`config.mk`:
```
export PLATFORM = asap7
export DESIGN_NAME = median_frame_scheduler
export DESIGN_NICKNAME = d
export VERILOG_FILES = /design/src/rtl/median_frame_scheduler.sv
export SDC_FILE = /design/constraint.sdc
export NUM_CORES = 1
export LEC_CHECK = 0
export BUFFER_PORTS_ARGS = -buffer_cell BUFx2_ASAP7_75t_R
export CAP_MARGIN = 30
export CORE_ASPECT_RATIO = 0.7
export CORE_UTILIZATION = 55
export CORNER = TC
export CTS_CLUSTER_SIZE = 24
export DETAILED_ROUTE_END_ITERATION = 6
export GPL_TIMING_DRIVEN = 0
export HOLD_SLACK_MARGIN = 12.0
export PLACE_DENSITY = 0.86
export SLEW_MARGIN = 15
export SYNTH_ARGS = -nofsm -noshare
export SYNTH_HDL_FRONTEND = slang
export SYNTH_SLANG_ARGS = --single-unit
```
`constraint.sdc`:
```
# times in ps, capacitances in fF
create_clock -name clk -period 438 [get_ports clk]
set_input_delay 65.7 -clock clk [delete_from_list [all_inputs] [get_ports clk]]
set_output_delay 65.7 -clock clk [all_outputs]
set_load 3 [all_outputs]
```
`src/rtl/median_frame_scheduler.sv`:
```
// median_frame_scheduler
//   Sequences the binary median-filter engine one frame at a time: waits for a
//   captured frame, pulses filterInit, holds filterStart until fullImageDone,
//   samples the engine's wakeUp verdict and debounces verdicts across
//   consecutive frames into a sticky wake interrupt for the host FPGA. Also
//   owns the frame-stable threshold register, a per-frame watchdog and the
//   enforced idle gap between frames.
// Ports
//   clk            system clock, rising edge
//   reset          asynchronous, active-low reset
//   enable         scheduling allowed (sampled only in IDLE)
//   frameReady     level: complete binary frame present in memory
//   thresholdIn    new activeWindows threshold
//   thresholdLoad  1-cycle strobe loading thresholdIn (honoured in IDLE only)
//   fullImageDone  engine finished the frame
//   wakeUp         engine's registered above-threshold verdict
//   ackIrq         host strobe clearing fpgaWakeIrq
//   filterInit     engine init
//   filterStart    engine start (low clears the engine's wakeUp)
//   threshold      engine threshold, stable for the whole frame
//   frameConsumed  1-cycle pulse in EVAL, capture may overwrite memory
//   fpgaWakeIrq    sticky wake interrupt
//   timeoutErr     sticky watchdog flag
//   busy           high in every state except IDLE
//   frameCount     completed frames (EVAL or timeout), wrapping
module median_frame_scheduler #(
  parameter int unsigned INIT_CYCLES    = 4,
  parameter int unsigned TIMEOUT_CYCLES = 40000,
  parameter int unsigned GAP_CYCLES     = 16,
  parameter int unsigned HIT_COUNT      = 3
) (
  input  logic        clk,
  input  logic        reset,
  input  logic        enable,
  input  logic        frameReady,
  input  logic [12:0] thresholdIn,
  input  logic        thresholdLoad,
  input  logic        fullImageDone,
  input  logic        wakeUp,
  input  logic        ackIrq,
  output logic        filterInit,
  output logic        filterStart,
  output logic [12:0] threshold,
  output logic        frameConsumed,
  output logic        fpgaWakeIrq,
  output logic        timeoutErr,
  output logic        busy,
  output logic [15:0] frameCount
);

  // One shared down-phase counter serves INIT, RUN (watchdog) and GAP; the
  // sum of the three lengths bounds every value it must hold.
  localparam int unsigned CNT_W = $clog2(INIT_CYCLES + TIMEOUT_CYCLES + GAP_CYCLES + 1);

  localparam logic [CNT_W-1:0] INIT_LAST    = CNT_W'(INIT_CYCLES - 1);
  localparam logic [CNT_W-1:0] TIMEOUT_LAST = CNT_W'(TIMEOUT_CYCLES - 1);
  localparam logic [CNT_W-1:0] GAP_LAST     = CNT_W'(GAP_CYCLES - 1);

  typedef enum logic [2:0] {
    IDLE,
    INIT,
    RUN,
    EVAL,
    GAP
  } stateT;

  stateT            state;
  logic [CNT_W-1:0] cnt;
  logic [3:0]       hitCnt;
  logic [4:0]       hitInc;
  logic [3:0]       hitNext;
  logic             hitReached;
  logic             irqSet;

  // Hit counter saturates at HIT_COUNT; reaching it in EVAL with wakeUp=1
  // raises the interrupt (again, if already set).
  always_comb begin
    hitInc     = {1'b0, hitCnt} + 5'd1;
    hitReached = (hitInc >= 5'(HIT_COUNT));
    hitNext    = hitReached ? 4'(HIT_COUNT) : hitInc[3:0];
    irqSet     = (state == EVAL) && wakeUp && hitReached;
  end

  always_ff @(posedge clk or negedge reset) begin
    if (!reset) begin
      state         <= IDLE;
      cnt           <= '0;
      hitCnt        <= '0;
      filterInit    <= 1'b0;
      filterStart   <= 1'b0;
      threshold     <= '0;
      frameConsumed <= 1'b0;
      fpgaWakeIrq   <= 1'b0;
      timeoutErr    <= 1'b0;
      busy          <= 1'b0;
      frameCount    <= '0;
    end else begin
      frameConsumed <= 1'b0;

      // Set has priority over a coincident acknowledge.
      if (irqSet) begin
        fpgaWakeIrq <= 1'b1;
      end else if (ackIrq) begin
        fpgaWakeIrq <= 1'b0;
      end

      case (state)
        IDLE: begin
          if (thresholdLoad) begin
            threshold <= thresholdIn;
          end
          if (enable && frameReady) begin
            state      <= INIT;
            filterInit <= 1'b1;
            busy       <= 1'b1;
            cnt        <= '0;
          end
        end

        INIT: begin
          if (cnt == INIT_LAST) begin
            state       <= RUN;
            filterInit  <= 1'b0;
            filterStart <= 1'b1;
            cnt         <= '0;
          end else begin
            cnt <= cnt + CNT_W'(1);
          end
        end

        RUN: begin
          // Completion beats the watchdog when both land on the same cycle.
          if (fullImageDone) begin
            state         <= EVAL;
            frameConsumed <= 1'b1;
          end else if (cnt == TIMEOUT_LAST) begin
            state       <= GAP;
            filterStart <= 1'b0;
            timeoutErr  <= 1'b1;
            frameCount  <= frameCount + 16'd1;
            hitCnt      <= '0;
            cnt         <= '0;
          end else begin
            cnt <= cnt + CNT_W'(1);
          end
        end

        EVAL: begin
          state       <= GAP;
          filterStart <= 1'b0;
          frameCount  <= frameCount + 16'd1;
          hitCnt      <= wakeUp ? hitNext : '0;
          cnt         <= '0;
        end

        GAP: begin
          if (cnt == GAP_LAST) begin
            state <= IDLE;
            busy  <= 1'b0;
          end else begin
            cnt <= cnt + CNT_W'(1);
          end
        end

        default: begin
          state       <= IDLE;
          filterInit  <= 1'b0;
          filterStart <= 1'b0;
          busy        <= 1'b0;
          cnt         <= '0;
        end
      endcase
    end
  end

endmodule

```
After elaboration in Yosys (flattened, before gate mapping):

Cells that the tools add are included.

* register bits: 58
* output and inout bits: 35
* logic and storage cells: 83

* reduce and logical (&&, ||, !) cells: 17
* $lt $le $gt $ge: 1
* bitwise gates (word level): 4
* muxes and demuxes: 33
* add/subtract/negate cells: 3
* eq/ne operators: 14

Operators with widths (count)
* 16-bit two-way mux: 7
* 16-bit case mux with 4 select lines: 1
* 16-bit by 1-bit adder with 16-bit output (second input constant): 2
* 16-bit case mux with 2 select lines: 1
* 16-bit == test (second input constant): 1
* 16-bit by 2-bit == test with 1-bit output (second input constant): 1
* 16-bit by 4-bit == test with 1-bit output (second input constant): 1
* 4-bit two-way mux: 4
* 3-bit two-way mux: 5
* 3-bit case mux with 5 select lines: 1
* 3-bit AND reduction: 5
* 2-bit inequality test (second input constant): 6
* 1-bit two-way mux: 10
* 1-bit case mux with 3 select lines: 3
* 4-bit case mux with 2 select lines: 1
* 4-bit AND reduction: 2
* 3-bit by 2-bit == test with 1-bit output (second input constant): 2
* 3-bit OR reduction: 2
* 4-bit by 1-bit adder with 5-bit output (second input constant): 1
* 5-bit by 2-bit >= comparator with 1-bit output (second input constant): 1
* 1-bit inverter: 4
* 2-bit nonzero test: 2
* 3-bit by 1-bit == test with 1-bit output (second input constant): 1
* 3-bit == test (second input constant): 1
* 5 further kinds: 7

Depth between registers and ports, before layout:

Gate-level depths: netlist of the first run.

* depth in word-level cells: 5
* depth in mapped cells: 9
* depth with buffers taken out: 6

Worst setup path before layout of the first run:

No wires, ideal clock.

* path type: register to register
* start point: register cnt[1]
* end point: register frameCount[12]
* slack: 74.3 ps
* period minus slack after synthesis: 363.7 ps
* cell stages (with the launch flop): 9
* data required time: 409.7 ps
* path buffers: 2
* arrival time: 335.4 ps
* cell sequence: DFFASRHQNx1 OR4x1 BUFx3 OR3x1 OR4x1 AO21x2 BUFx6f OR3x1 XNOR2x1

* cells in the longest elaborated chain, start to end: 3

Ends and longest elaborated chain
* from (decl): line 68 `logic [CNT_W-1:0] cnt;`
* from (signal assigned): line 127 `cnt <= cnt + CNT_W'(1);`
* from (signal assigned): line 144 `cnt <= cnt + CNT_W'(1);`
* from (signal assigned): line 161 `cnt <= cnt + CNT_W'(1);`
* 16-bit == test: line 136 `end else if (cnt == TIMEOUT_LAST) begin`
* 2-bit inequality test (no line)
* 3-bit AND reduction (no line)
* to (signal assigned): line 140 `frameCount <= frameCount + 16'd1;`
* to (signal assigned): line 151 `frameCount <= frameCount + 16'd1;`
* to (decl): line 48 `output logic [15:0] frameCount`

No other way between the ends.
A chain may end at the register's enable or synchronous reset.

Worst setup path in the final report of the first run:

Ends and elaborated chain as after synthesis.

==> metrics.log, run 1 <==
[metrics] largest cells by area after synthesis: DFFASRHQNx1_ASAP7_75t_R (51%), INVx1_ASAP7_75t_R (5.1%), XNOR2x2_ASAP7_75t_R (5.0%), AO21x1_ASAP7_75t_R (4.0%), NOR2x1_ASAP7_75t_R (3.8%)
[metrics] number of remaining DRC errors: 0
[metrics] Clock Latency Late Sink: 60 ps
[metrics] proportion of layout cells with a drive suffix above 1: 28.4%
[metrics] most common cell after layout, fill and taps aside: BUFx2_ASAP7_75t_R
[metrics] Mapped Cells: 286
[metrics] final design area excluding fillers: 50.4 sq um
[metrics] Clock power frac: 11.9%
[metrics] Final setup violation count: 0
[metrics] Chip Height: 9.29 um
[metrics] worst rel slew slack: 24.4%
[metrics] routed length on M2: 273 um
[metrics] share of the yosys chip area belonging to registers: 50.9%
[metrics] layout overhead on the synthesized area: 20.9%
[metrics] sequential share of power: 36.7%
[metrics] DRT Pass-1 Iters: 3
[metrics] I/O pin cnt: 56
[metrics] Top Metal Used: M5
[metrics] buffer type at the clock tree root: BUFx2_ASAP7_75t_R
[metrics] critical register-to-register path startpoint: cnt[1]$_DFFE_PN0P_
[metrics] P per Cell Area: 11700 nW/um^2
[metrics] final setup skew: 7.12 ps
[metrics] Core Footprint: 72.8 sq um
[metrics] worst reg-to-reg setup slack: 45 ps
[metrics] final hold violations: 0
[metrics] clock edge transition at the registers on the reported setup and hold paths: 48 ps
[metrics] Sw Pwr: 0.248 mW
[metrics] startpoint class of the critical path: flip-flop
[metrics] number of warnings printed during yosys synthesis: 1
[metrics] hold-fix buffers at CTS: 1
[metrics] critical register-to-register path endpoint: frameCount[12]$_DFFE_PN0P_
[metrics] CP max FO: 10
[metrics] routed wire length on M3: 344 um
[metrics] Max Cap Violations: 0
[metrics] number of max-slew violations in the final report: 0
[metrics] cell count along the critical path: 8
[metrics] transition time at the pin with the least slew margin: 242 ps
[metrics] class of the worst hold path: in -> reg
[metrics] worst-case setup margin in the final layout: 44.8 ps
[metrics] number of global-route vias before repair: 2668
[metrics] required time of the critical path: 478 ps
[metrics] IR Drop Worst-Case VDD: 6820 uV
[metrics] initial core utilization: 57.3%
[metrics] number of resized instances in the post-cts repair step: 0
[metrics] global placer's final weighted congestion: 0.577
[metrics] R2R depth: 8
[metrics] sw frac: 42.1%
[metrics] leak pwr: 34.5 nW
[metrics] CP cell instances: OR4x1, BUFx3, OR3x1, OR4x1, AO21x2, BUFx6f, OR3x1, XNOR2x1
[metrics] RSZ-0062 raised after global routing: false
[metrics] dpl cell area: 49.6 sq um
[metrics] ratio of routed vias to standard cells: 6.32
[metrics] die width: 12.4 um
[metrics] length of routed M4 wiring: 101 um
[metrics] sum of negative setup slack: 0 ps
[metrics] critical path class: reg -> reg
[metrics] Max Buffers Root-to-Sink: 2
[metrics] total number of nets in the final design: 425
[metrics] antenna diode count: 0
[metrics] synthesized flop and latch total: 56
[metrics] number of buffers inserted during clock tree synthesis: 5
[metrics] part of the cycle the worst path needs: 89.8%
[metrics] most used cells in the layout excluding fill and tap cells: BUFx2_ASAP7_75t_R (71), DFFASRHQNx1_ASAP7_75t_R (56), TIEHIx1_ASAP7_75t_R (56)
[metrics] CTS HTree Levels: 2
[metrics] Total Die Area: 115 sq um
[metrics] asr flop ratio synth: 100%
[metrics] highest cell delay on the worst timing path: 87 ps
[metrics] pin count of the biggest net entering global routing: 57
[metrics] clock period minus worst slack: 393 ps
[metrics] global-route congestion overflow total: 0
[metrics] wire length of the first global-routing pass: 1.20 mm
[metrics] number of core rows: 26
[metrics] final wirelength: 744 um
[metrics] internal power: 0.341 mW
[metrics] Synth cell types: 30
[metrics] last element of the critical path: frameCount[12]$_DFFE_PN0P_
[metrics] Setup Fix Bufs, Post-CTS: 0
[metrics] worst setup path startpoint: cnt[1]$_DFFE_PN0P_
[metrics] count of buffers inserted at the top-level ports: 55
[metrics] delay-heaviest family, CP: simple AND/OR/NAND/NOR gates
[metrics] number of buffers and inverters on the critical path: 2
[metrics] Synth Flop Type: DFFASRHQNx1_ASAP7_75t_R
[metrics] status: completed
[metrics] Fmax: 2540 MHz
[metrics] worst slack at placement: 53.5 ps
[metrics] final routed wire length divided by cell count: 1.63 um
[metrics] CP Capture Type: flip-flop
[metrics] CTS sink cnt: 56
[metrics] cell with the biggest individual delay on the critical path: DFFASRHQNx1_ASAP7_75t_R
[metrics] synthesized area per cell: 0.146 sq um
[metrics] remaining antenna violation count after routing: 0
[metrics] overall global routing resource usage: 8.00%
[metrics] placed wire-length estimate after detailed placement: 583 um
[metrics] via count: 2889
[metrics] post-synth top area share: 50.9%
[metrics] Logic pwr share: 51.4%
[metrics] depth of the worst hold-timing path: 2
[metrics] number of DRC violations after detailed-routing iteration 0: 54
[metrics] worst endpoint data arrival time: 433 ps
[metrics] CTS tree: built
[metrics] Synth area leader: DFFASRHQNx1_ASAP7_75t_R
[metrics] area of the mapped netlist: 41.7 sq um
[flip-flops by register name, indices dropped and copies added (netlist names)]
| signal | count |
|---|---|
| state | 3 |
| busy | 1 |
| hitCnt | 2 |
| threshold | 13 |
| filterInit | 1 |
| frameCount | 16 |
| frameConsumed | 1 |
| timeoutErr | 1 |
| fpgaWakeIrq | 1 |
| cnt | 16 |
| filterStart | 1 |
[final cells by class]
type	instances	area, sq um
repair buffers	56	4.08
plain buffers	12	1.04
multi-input cells	168	17.2
clock buffers	7	0.642
inverters	49	2.14
well taps	52	1.52
clock inverters	1	0.0729
fillers	383	22.4
flip-flops and latches	56	21.2
tie cells	56	2.45
[kinds of logic (layout without fill, tap and decap cells)]
kind of cell	count (synthesis)	after routing	synth area share [%]
AOI/OAI and AO/OA	48	48	12.4
xor gates and xnor gates	16	16	6.19
buffers and inverters	61	125	7.62
DFF	56	56	50.9
other	1	56	0.105
and+or+nand+nor	104	104	22.8
[how the worst min path moves through the flow]
stage / to / start / slack, ps
after CTS: threshold[3]$_DFFE_PN0P_ / thresholdIn[3] / 16
final: threshold[3]$_DFFE_PN0P_ / thresholdIn[3] / 17
after detailed placement: timeoutErr$_DFFE_PN0P_ / timeoutErr$_DFFE_PN0P_ / 56
after floorplan: busy$_DFFE_PN0P_ / reset / 45
after global routing: threshold[3]$_DFFE_PN0P_ / thresholdIn[3] / 14
after global placement: timeoutErr$_DFFE_PN0P_ / timeoutErr$_DFFE_PN0P_ / 56
[worst register-to-register path: stages (launching register included)]
cell,delay (ps)
DFFASRHQNx1_ASAP7_75t_R,87
OR4x1_ASAP7_75t_R,47
BUFx3_ASAP7_75t_R,27
OR3x1_ASAP7_75t_R,40
OR4x1_ASAP7_75t_R,54
AO21x2_ASAP7_75t_R,43
BUFx6f_ASAP7_75t_R,29
OR3x1_ASAP7_75t_R,34
XNOR2x1_ASAP7_75t_R,14
[stage by stage]
step / power (mW) / util (%) / hold WS (ps) / cells
final: 0.589 / 69.3 / 16.7 / 457
after global routing: 0.610 / 69.3 / 14.0 / 457
after detailed placement: 0.525 / 68.2 / 56.0 / 448
after CTS: 0.591 / 69.3 / 16.1 / 457
after floorplan: 0.458 / - / 44.5 / 341
after global placement: 0.519 / 68.2 / 55.7 / 448
[metal layers]
layer / GRT usage (%) / up-vias
M1: - / 1108
M2: 19.1 / 1555
M3: 14.8 / 197
M4: 3.14 / 29
M5: 2.42 / 0
M6: 0 / 0
M7: 0 / -
[Yosys cell counts, types with 6 or more instances]
master,n
OAI21x1_ASAP7_75t_R,12
AO21x1_ASAP7_75t_R,19
INVx1_ASAP7_75t_R,49
BUFx2_ASAP7_75t_R,9
XNOR2x2_ASAP7_75t_R,13
NOR2x1_ASAP7_75t_R,18
DFFASRHQNx1_ASAP7_75t_R,56
AND3x1_ASAP7_75t_R,17
AND2x2_ASAP7_75t_R,9
OR2x2_ASAP7_75t_R,6
OR4x1_ASAP7_75t_R,14
NAND2x1_ASAP7_75t_R,16
OR3x1_ASAP7_75t_R,17
[power by group through the flow]
stage | logic, mW | clock network, mW | registers, mW
global placement | 0.299 | 0 | 0.220
CTS | 0.304 | 0.0707 | 0.216
global route | 0.317 | 0.0741 | 0.219
finish | 0.303 | 0.0699 | 0.216
detailed placement | 0.304 | 0 | 0.221
floorplan | 0.241 | 0 | 0.216
Power figures use the tool's default switching activity.
==> inputs of run 2 (changes only) <==
--- a/config.mk
+++ b/config.mk
@@ -5,16 +5,17 @@
 export SDC_FILE = /design/constraint.sdc
 export NUM_CORES = 1
 export LEC_CHECK = 0
-export BUFFER_PORTS_ARGS = -buffer_cell BUFx2_ASAP7_75t_R
 export CAP_MARGIN = 30
 export CORE_ASPECT_RATIO = 0.7
 export CORE_UTILIZATION = 55
 export CORNER = TC
+export CTS_BUF_LIST = BUFx4_ASAP7_75t_R BUFx8_ASAP7_75t_R BUFx16f_ASAP7_75t_R
 export CTS_CLUSTER_SIZE = 24
 export DETAILED_ROUTE_END_ITERATION = 6
+export DONT_BUFFER_PORTS = 1
 export GPL_TIMING_DRIVEN = 0
 export HOLD_SLACK_MARGIN = 12.0
-export PLACE_DENSITY = 0.86
+export PLACE_DENSITY = 0.79
 export SLEW_MARGIN = 15
 export SYNTH_ARGS = -nofsm -noshare
 export SYNTH_HDL_FRONTEND = slang
==> metrics.log, run 2 (synthesis results as in run 1) <==
[metrics] status: completed
[metrics] Clock Latency Late Sink: 62 ps
[metrics] layout overhead on the synthesized area: 15.8%
[metrics] antenna diode count: 0
[metrics] worst setup path startpoint: cnt[1]$_DFFE_PN0P_
[metrics] Max Cap Violations: 0
[metrics] transition time at the pin with the least slew margin: 91.1 ps
[metrics] die width: 12.4 um
[metrics] worst endpoint data arrival time: 431 ps
[metrics] total power: 0.572 mW
[metrics] worst rel slew slack: 71.5%
[metrics] Fmax: 2560 MHz
[metrics] Final setup violation count: 0
[metrics] I/O pin cnt: 56
[metrics] number of max-slew violations in the final report: 0
[metrics] number of core rows: 26
[metrics] clock period minus worst slack: 390 ps
[metrics] total number of nets in the final design: 389
[metrics] clock edge transition at the registers on the reported setup and hold paths: 35 ps
[metrics] DRT Pass-1 Iters: 2
[metrics] proportion of layout cells with a drive suffix above 1: 21.4%
[metrics] number of DRC violations after detailed-routing iteration 0: 79
[metrics] final hold violations: 0
[metrics] sum of negative setup slack: 0 ps
[metrics] wire length of the first global-routing pass: 1.20 mm
[metrics] Total Die Area: 115 sq um
[metrics] count of buffers inserted at the top-level ports: 0
[metrics] pin count of the biggest net entering global routing: 57
[metrics] RSZ-0062 raised after global routing: false
[metrics] overall global routing resource usage: 8.07%
[metrics] Setup Fix Bufs, Post-CTS: 0
[metrics] critical hold path startpoint: fullImageDone
[metrics] CTS sink cnt: 56
[metrics] CP cell instances: OR4x1, BUFx3, OR3x1, OR4x1, AO21x2, BUFx6f, OR3x1, XNOR2x1
[metrics] final design area excluding fillers: 48.3 sq um
[metrics] CP max FO: 10
[metrics] required time of the critical path: 479 ps
[metrics] cell with the biggest individual delay on the critical path: DFFASRHQNx1_ASAP7_75t_R
[metrics] global-route congestion overflow total: 0
[metrics] number of global-route vias before repair: 2539
[metrics] class of the worst hold path: in -> reg
[metrics] number of buffers inserted during clock tree synthesis: 5
[metrics] critical path class: reg -> reg
[metrics] leak pwr: 32.0 nW
[metrics] ratio of routed vias to standard cells: 6.76
[metrics] share of the core filled with cells: 66.3%
[metrics] Max Buffers Root-to-Sink: 2
[metrics] CTS HTree Levels: 2
[metrics] placed wire-length estimate after detailed placement: 557 um
[metrics] critical register-to-register path startpoint: cnt[1]$_DFFE_PN0P_
[metrics] part of the cycle the worst path needs: 89.0%
[metrics] Top Registers: cnt: 16 flops, frameCount: 16 flops, threshold: 13 flops
[metrics] final wirelength: 752 um
[metrics] Chip Height: 9.29 um
[metrics] P per Cell Area: 11900 nW/um^2
[metrics] CP Capture Type: flip-flop
[metrics] Core Footprint: 72.8 sq um
[metrics] final routed wire length divided by cell count: 1.79 um
[metrics] CTS tree: built
[metrics] remaining antenna violation count after routing: 0
[metrics] startpoint class of the critical path: flip-flop
[metrics] global placer's final weighted congestion: 0.570
[metrics] IR Drop Worst-Case VDD: 5570 uV
[metrics] final setup skew: 6.03 ps
[metrics] buffer type at the clock tree root: BUFx4_ASAP7_75t_R
[metrics] number of remaining DRC errors: 0
[metrics] highest cell delay on the worst timing path: 84 ps
[metrics] via count: 2846
[metrics] most used cells in the layout excluding fill and tap cells: DFFASRHQNx1_ASAP7_75t_R (56), TIEHIx1_ASAP7_75t_R (56), INVx1_ASAP7_75t_R (49)
[metrics] initial core utilization: 57.3%
[metrics] dpl cell area: 45.6 sq um
run 2: repair_timing:
item | CTS | global route
endpoints found under the hold margin | 71 | 9
gates resized for setup | 0 | 0
hold buffers | 17 | 1
run 2: worst max-delay path: cells and delay by family (launching register included):
| family | cells | cell delay [ps] |
|---|---|---|
| compound gates | 1 | 43 |
| buf+inv | 2 | 55 |
| xor+xnor | 1 | 14 |
| flops | 1 | 84 |
| simple gates | 4 | 171 |
run 2: per-stage QoR:
stage | setup WS [ps] | hold WS (ps) | std cells
CTS | 47.7 | 16.1 | 418
floorplan | 74.3 | 44.5 | 341
global placement | 53.7 | 46.5 | 393
global route | 37.2 | 15.1 | 421
finish | 48.0 | 16.4 | 421
detailed placement | 50.1 | 46.3 | 393
run 2: cell type report:
type | instances | area [sq um]
Buffer | 12 | 1.04
Fill cell | 390 | 24.5
Multi-Input combinational cell | 168 | 17.2
Sequential cell | 56 | 21.2
Clock buffer | 5 | 0.510
Inverter | 49 | 2.14
Tie cell | 56 | 2.45
Timing Repair Buffer | 20 | 1.78
Tap cell | 52 | 1.52
Clock inverter | 3 | 0.379
run 2: path summary, 6_finish.rpt:
| kind | cells after the start | endpoint | slack, ps |
|---|---|---|---|
| hold / removal | 2 | state[0]$_DFFE_PN0P_ | 16 |
| min in group asynchronous | 2 | frameConsumed$_DFF_PN0_ | 26 |
| setup reg to reg | 8 | frameCount[12]$_DFFE_PN0P_ | 48 |
| max in group asynchronous | 4 | frameCount[2]$_DFFE_PN0P_ | 298 |
| setup / recovery | 8 | frameCount[12]$_DFFE_PN0P_ | 48 |
| hold reg to reg | 1 | timeoutErr$_DFFE_PN0P_ | 55 |
run 2: metal layers:
| metal | routed length, um | vias up | part of all wire, % | track usage (%) |
|---|---|---|---|---|
| M3 | 344 | 234 | 46 | 14.5 |
| M2 | 260 | 1550 | 35 | 19.5 |
| M5 | 22 | 0 | 2.9 | 2.06 |
| M6 | 0 | 0 | 0 | 0 |
| M7 | 0 | - | 0 | 0 |
| M1 | - | 1036 | - | - |
| M4 | 125 | 26 | 17 | 3.98 |
run 2: power breakdown:
group	switching [mW]	internal (mW)
Clock	0.0549	0.0265
Combinational	0.163	0.111
Sequential	0.0349	0.182
Total	0.253	0.320
==> inputs of run 3 (changes only) <==
==> constraint.sdc (replaced) <==
# times in ps, capacitances in fF
create_clock -name clk -period 438 [get_ports clk]
set_input_delay 21.9 -clock clk [delete_from_list [all_inputs] [get_ports clk]]
set_output_delay 21.9 -clock clk [all_outputs]
set_load 3 [all_outputs]
==> metrics.log, run 3 (synthesis results as in run 1) <==
[metrics] sequential share of power: 35.5%
[metrics] antenna diode count: 0
[metrics] routed length on M2: 303 um
[metrics] number of max-slew violations in the final report: 0
[metrics] CTS sink cnt: 56
[metrics] buffer type at the clock tree root: BUFx4_ASAP7_75t_R
[metrics] Top Registers: cnt: 16 flops, frameCount: 16 flops, threshold: 13 flops
[metrics] internal power: 0.347 mW
[metrics] DRT Pass-1 Iters: 4
[metrics] CTS HTree Levels: 2
[metrics] fill cell total of the finished layout: 362
[metrics] Fmax: 2560 MHz
[metrics] most used cells in the layout excluding fill and tap cells: BUFx2_ASAP7_75t_R (82), DFFASRHQNx1_ASAP7_75t_R (56), TIEHIx1_ASAP7_75t_R (56)
[metrics] CTS tree: built
[metrics] Sw Pwr: 0.267 mW
[metrics] global-route congestion overflow total: 0
[metrics] Layout Cells excl Fill: 476
[metrics] number of global-route vias before repair: 2851
[metrics] placed wire-length estimate after detailed placement: 557 um
[metrics] Logic pwr share: 51.2%
[metrics] Core Footprint: 72.8 sq um
[metrics] number of DRC violations after detailed-routing iteration 0: 54
[metrics] number of remaining DRC errors: 0
[metrics] final wirelength: 850 um
[metrics] final hold violations: 0
[metrics] count of buffers inserted at the top-level ports: 0
[metrics] die width: 12.4 um
[metrics] number of buffers inserted during clock tree synthesis: 5
[metrics] clock period minus worst slack: 390 ps
[metrics] global placer's final weighted congestion: 0.570
[metrics] startpoint class of the critical path: flip-flop
[metrics] class of the worst hold path: in -> reg
[metrics] wire length of the first global-routing pass: 1.36 mm
[metrics] I/O pin cnt: 56
[metrics] worst endpoint data arrival time: 431 ps
[metrics] required time of the critical path: 479 ps
[metrics] proportion of layout cells with a drive suffix above 1: 31.6%
[metrics] remaining antenna violation count after routing: 0
[metrics] most common cell after layout, fill and taps aside: BUFx2_ASAP7_75t_R
[metrics] transition time at the pin with the least slew margin: 59.3 ps
[metrics] clock edge transition at the registers on the reported setup and hold paths: 35 ps
[metrics] sw frac: 43.5%
[metrics] RSZ-0062 raised after global routing: false
[metrics] Setup Fix Bufs, Post-CTS: 0
[metrics] Final setup violation count: 0
[metrics] critical path class: reg -> reg
[metrics] Clock power frac: 13.3%
[metrics] CP Capture Type: flip-flop
[metrics] via count: 3141
[metrics] Max Buffers Root-to-Sink: 2
[metrics] part of the cycle the worst path needs: 89.0%
[metrics] Total Die Area: 115 sq um
[metrics] Max Cap Violations: 0
[metrics] length of routed M4 wiring: 111 um
[metrics] number of core rows: 26
[metrics] ratio of routed vias to standard cells: 6.60
[metrics] number of cells in the design after placement: 393
[metrics] dpl cell area: 45.6 sq um
[metrics] overall global routing resource usage: 9.12%
[metrics] Clock Latency Late Sink: 62 ps
[metrics] pin count of the biggest net entering global routing: 57
[metrics] routed wire length on M3: 414 um
[metrics] layout overhead on the synthesized area: 25.8%
[metrics] Chip Height: 9.29 um
[metrics] status: completed
[metrics] worst rel slew slack: 81.5%
[metrics] IR Drop Worst-Case VDD: 5770 uV
[metrics] final setup skew: 5.76 ps
[metrics] initial core utilization: 57.3%
[metrics] final routed wire length divided by cell count: 1.79 um
[metrics] P per Cell Area: 11700 nW/um^2
[metrics] sum of negative setup slack: 0 ps
[metrics] total number of nets in the final design: 444
[metrics] final design area excluding fillers: 52.5 sq um
[metrics] leak pwr: 36.2 nW
[metrics] CP max FO: 10
-- run 3: cell types whose count changed in the layout (fill, tap and decap cells not counted) --
cell,delta
BUFx12_ASAP7_75t_R,-2
BUFx16f_ASAP7_75t_R,+2
BUFx2_ASAP7_75t_R,+55
-- run 3: final timing paths --
check	from	endpoint	slack, ps	cells past startpoint
max	cnt[1]$_DFFE_PN0P_	frameCount[12]$_DFFE_PN0P_	48	8
min	fullImageDone	timeoutErr$_DFFE_PN0P_	12	4
max reg2reg	cnt[1]$_DFFE_PN0P_	frameCount[12]$_DFFE_PN0P_	48	8
min reg2reg	timeoutErr$_DFFE_PN0P_	timeoutErr$_DFFE_PN0P_	56	1
max in group asynchronous	reset	frameCount[2]$_DFFE_PN0P_	362	6
min in group asynchronous	reset	cnt[1]$_DFFE_PN0P_	15	5
-- run 3: power by group through the flow --
stage,Combinational [mW],Sequential [mW],Clock [mW]
6_report,0.315,0.218,0.0816
5_1_grt,0.330,0.221,0.0853
4_1_cts,0.308,0.217,0.0820
3_5_place_dp,0.267,0.221,0
3_3_place_gp,0.262,0.220,0
2_1_floorplan,0.241,0.216,0
-- run 3: per-layer routing --
layer  up-vias  share of wire [%]  GRT usage [%]
M3         241                 49           18.1
M6           0                  0              0
M4          28                 13           3.56
M1        1146                  -              -
M5           0                2.5           1.85
M7           -                  0              0
M2        1726                 36           21.2
-- run 3: critical path, stage by stage (launching register included) --
cell                     delay [ps]
DFFASRHQNx1_ASAP7_75t_R          84
OR4x1_ASAP7_75t_R                45
BUFx3_ASAP7_75t_R                26
OR3x1_ASAP7_75t_R                39
OR4x1_ASAP7_75t_R                54
AO21x2_ASAP7_75t_R               43
BUFx6f_ASAP7_75t_R               29
OR3x1_ASAP7_75t_R                34
XNOR2x1_ASAP7_75t_R              14
-- run 3: cell type report --
| cell class | instances | area [sq um] | share of cell area, % |
|---|---|---|---|
| tap | 52 | 1.52 | 2.89 |
| multi-input combinational | 168 | 17.2 | 32.9 |
| clock buffer | 5 | 0.510 | 0.972 |
| timing repair buffer | 75 | 5.96 | 11.4 |
| tie | 56 | 2.45 | 4.67 |
| clock inverter | 3 | 0.379 | 0.722 |
| buffer | 12 | 1.04 | 1.97 |
| inverter | 49 | 2.14 | 4.08 |
| sequential | 56 | 21.2 | 40.5 |
-- run 3: repair_timing --
item,in CTS,in global routing
gates resized for setup,0,0
endpoints found under the hold margin,78,30
setup endpoints to repair,0,0
hold buffers,70,3
-- run 3: metrics by stage --
| stage | power [mW] | utilization (%) | hold WS [ps] | setup slack, ps |
|---|---|---|---|---|
| CTS | 0.607 | 70.9 | 13.7 | 47.7 |
| global route | 0.636 | 72.1 | 12.9 | 37.1 |
| global placement | 0.481 | 62.7 | 2.69 | 53.7 |
| detailed placement | 0.488 | 62.7 | 2.53 | 50.1 |
| finish | 0.615 | 72.1 | 12.4 | 48.1 |
| floorplan | 0.458 | - | 0.737 | 74.3 |
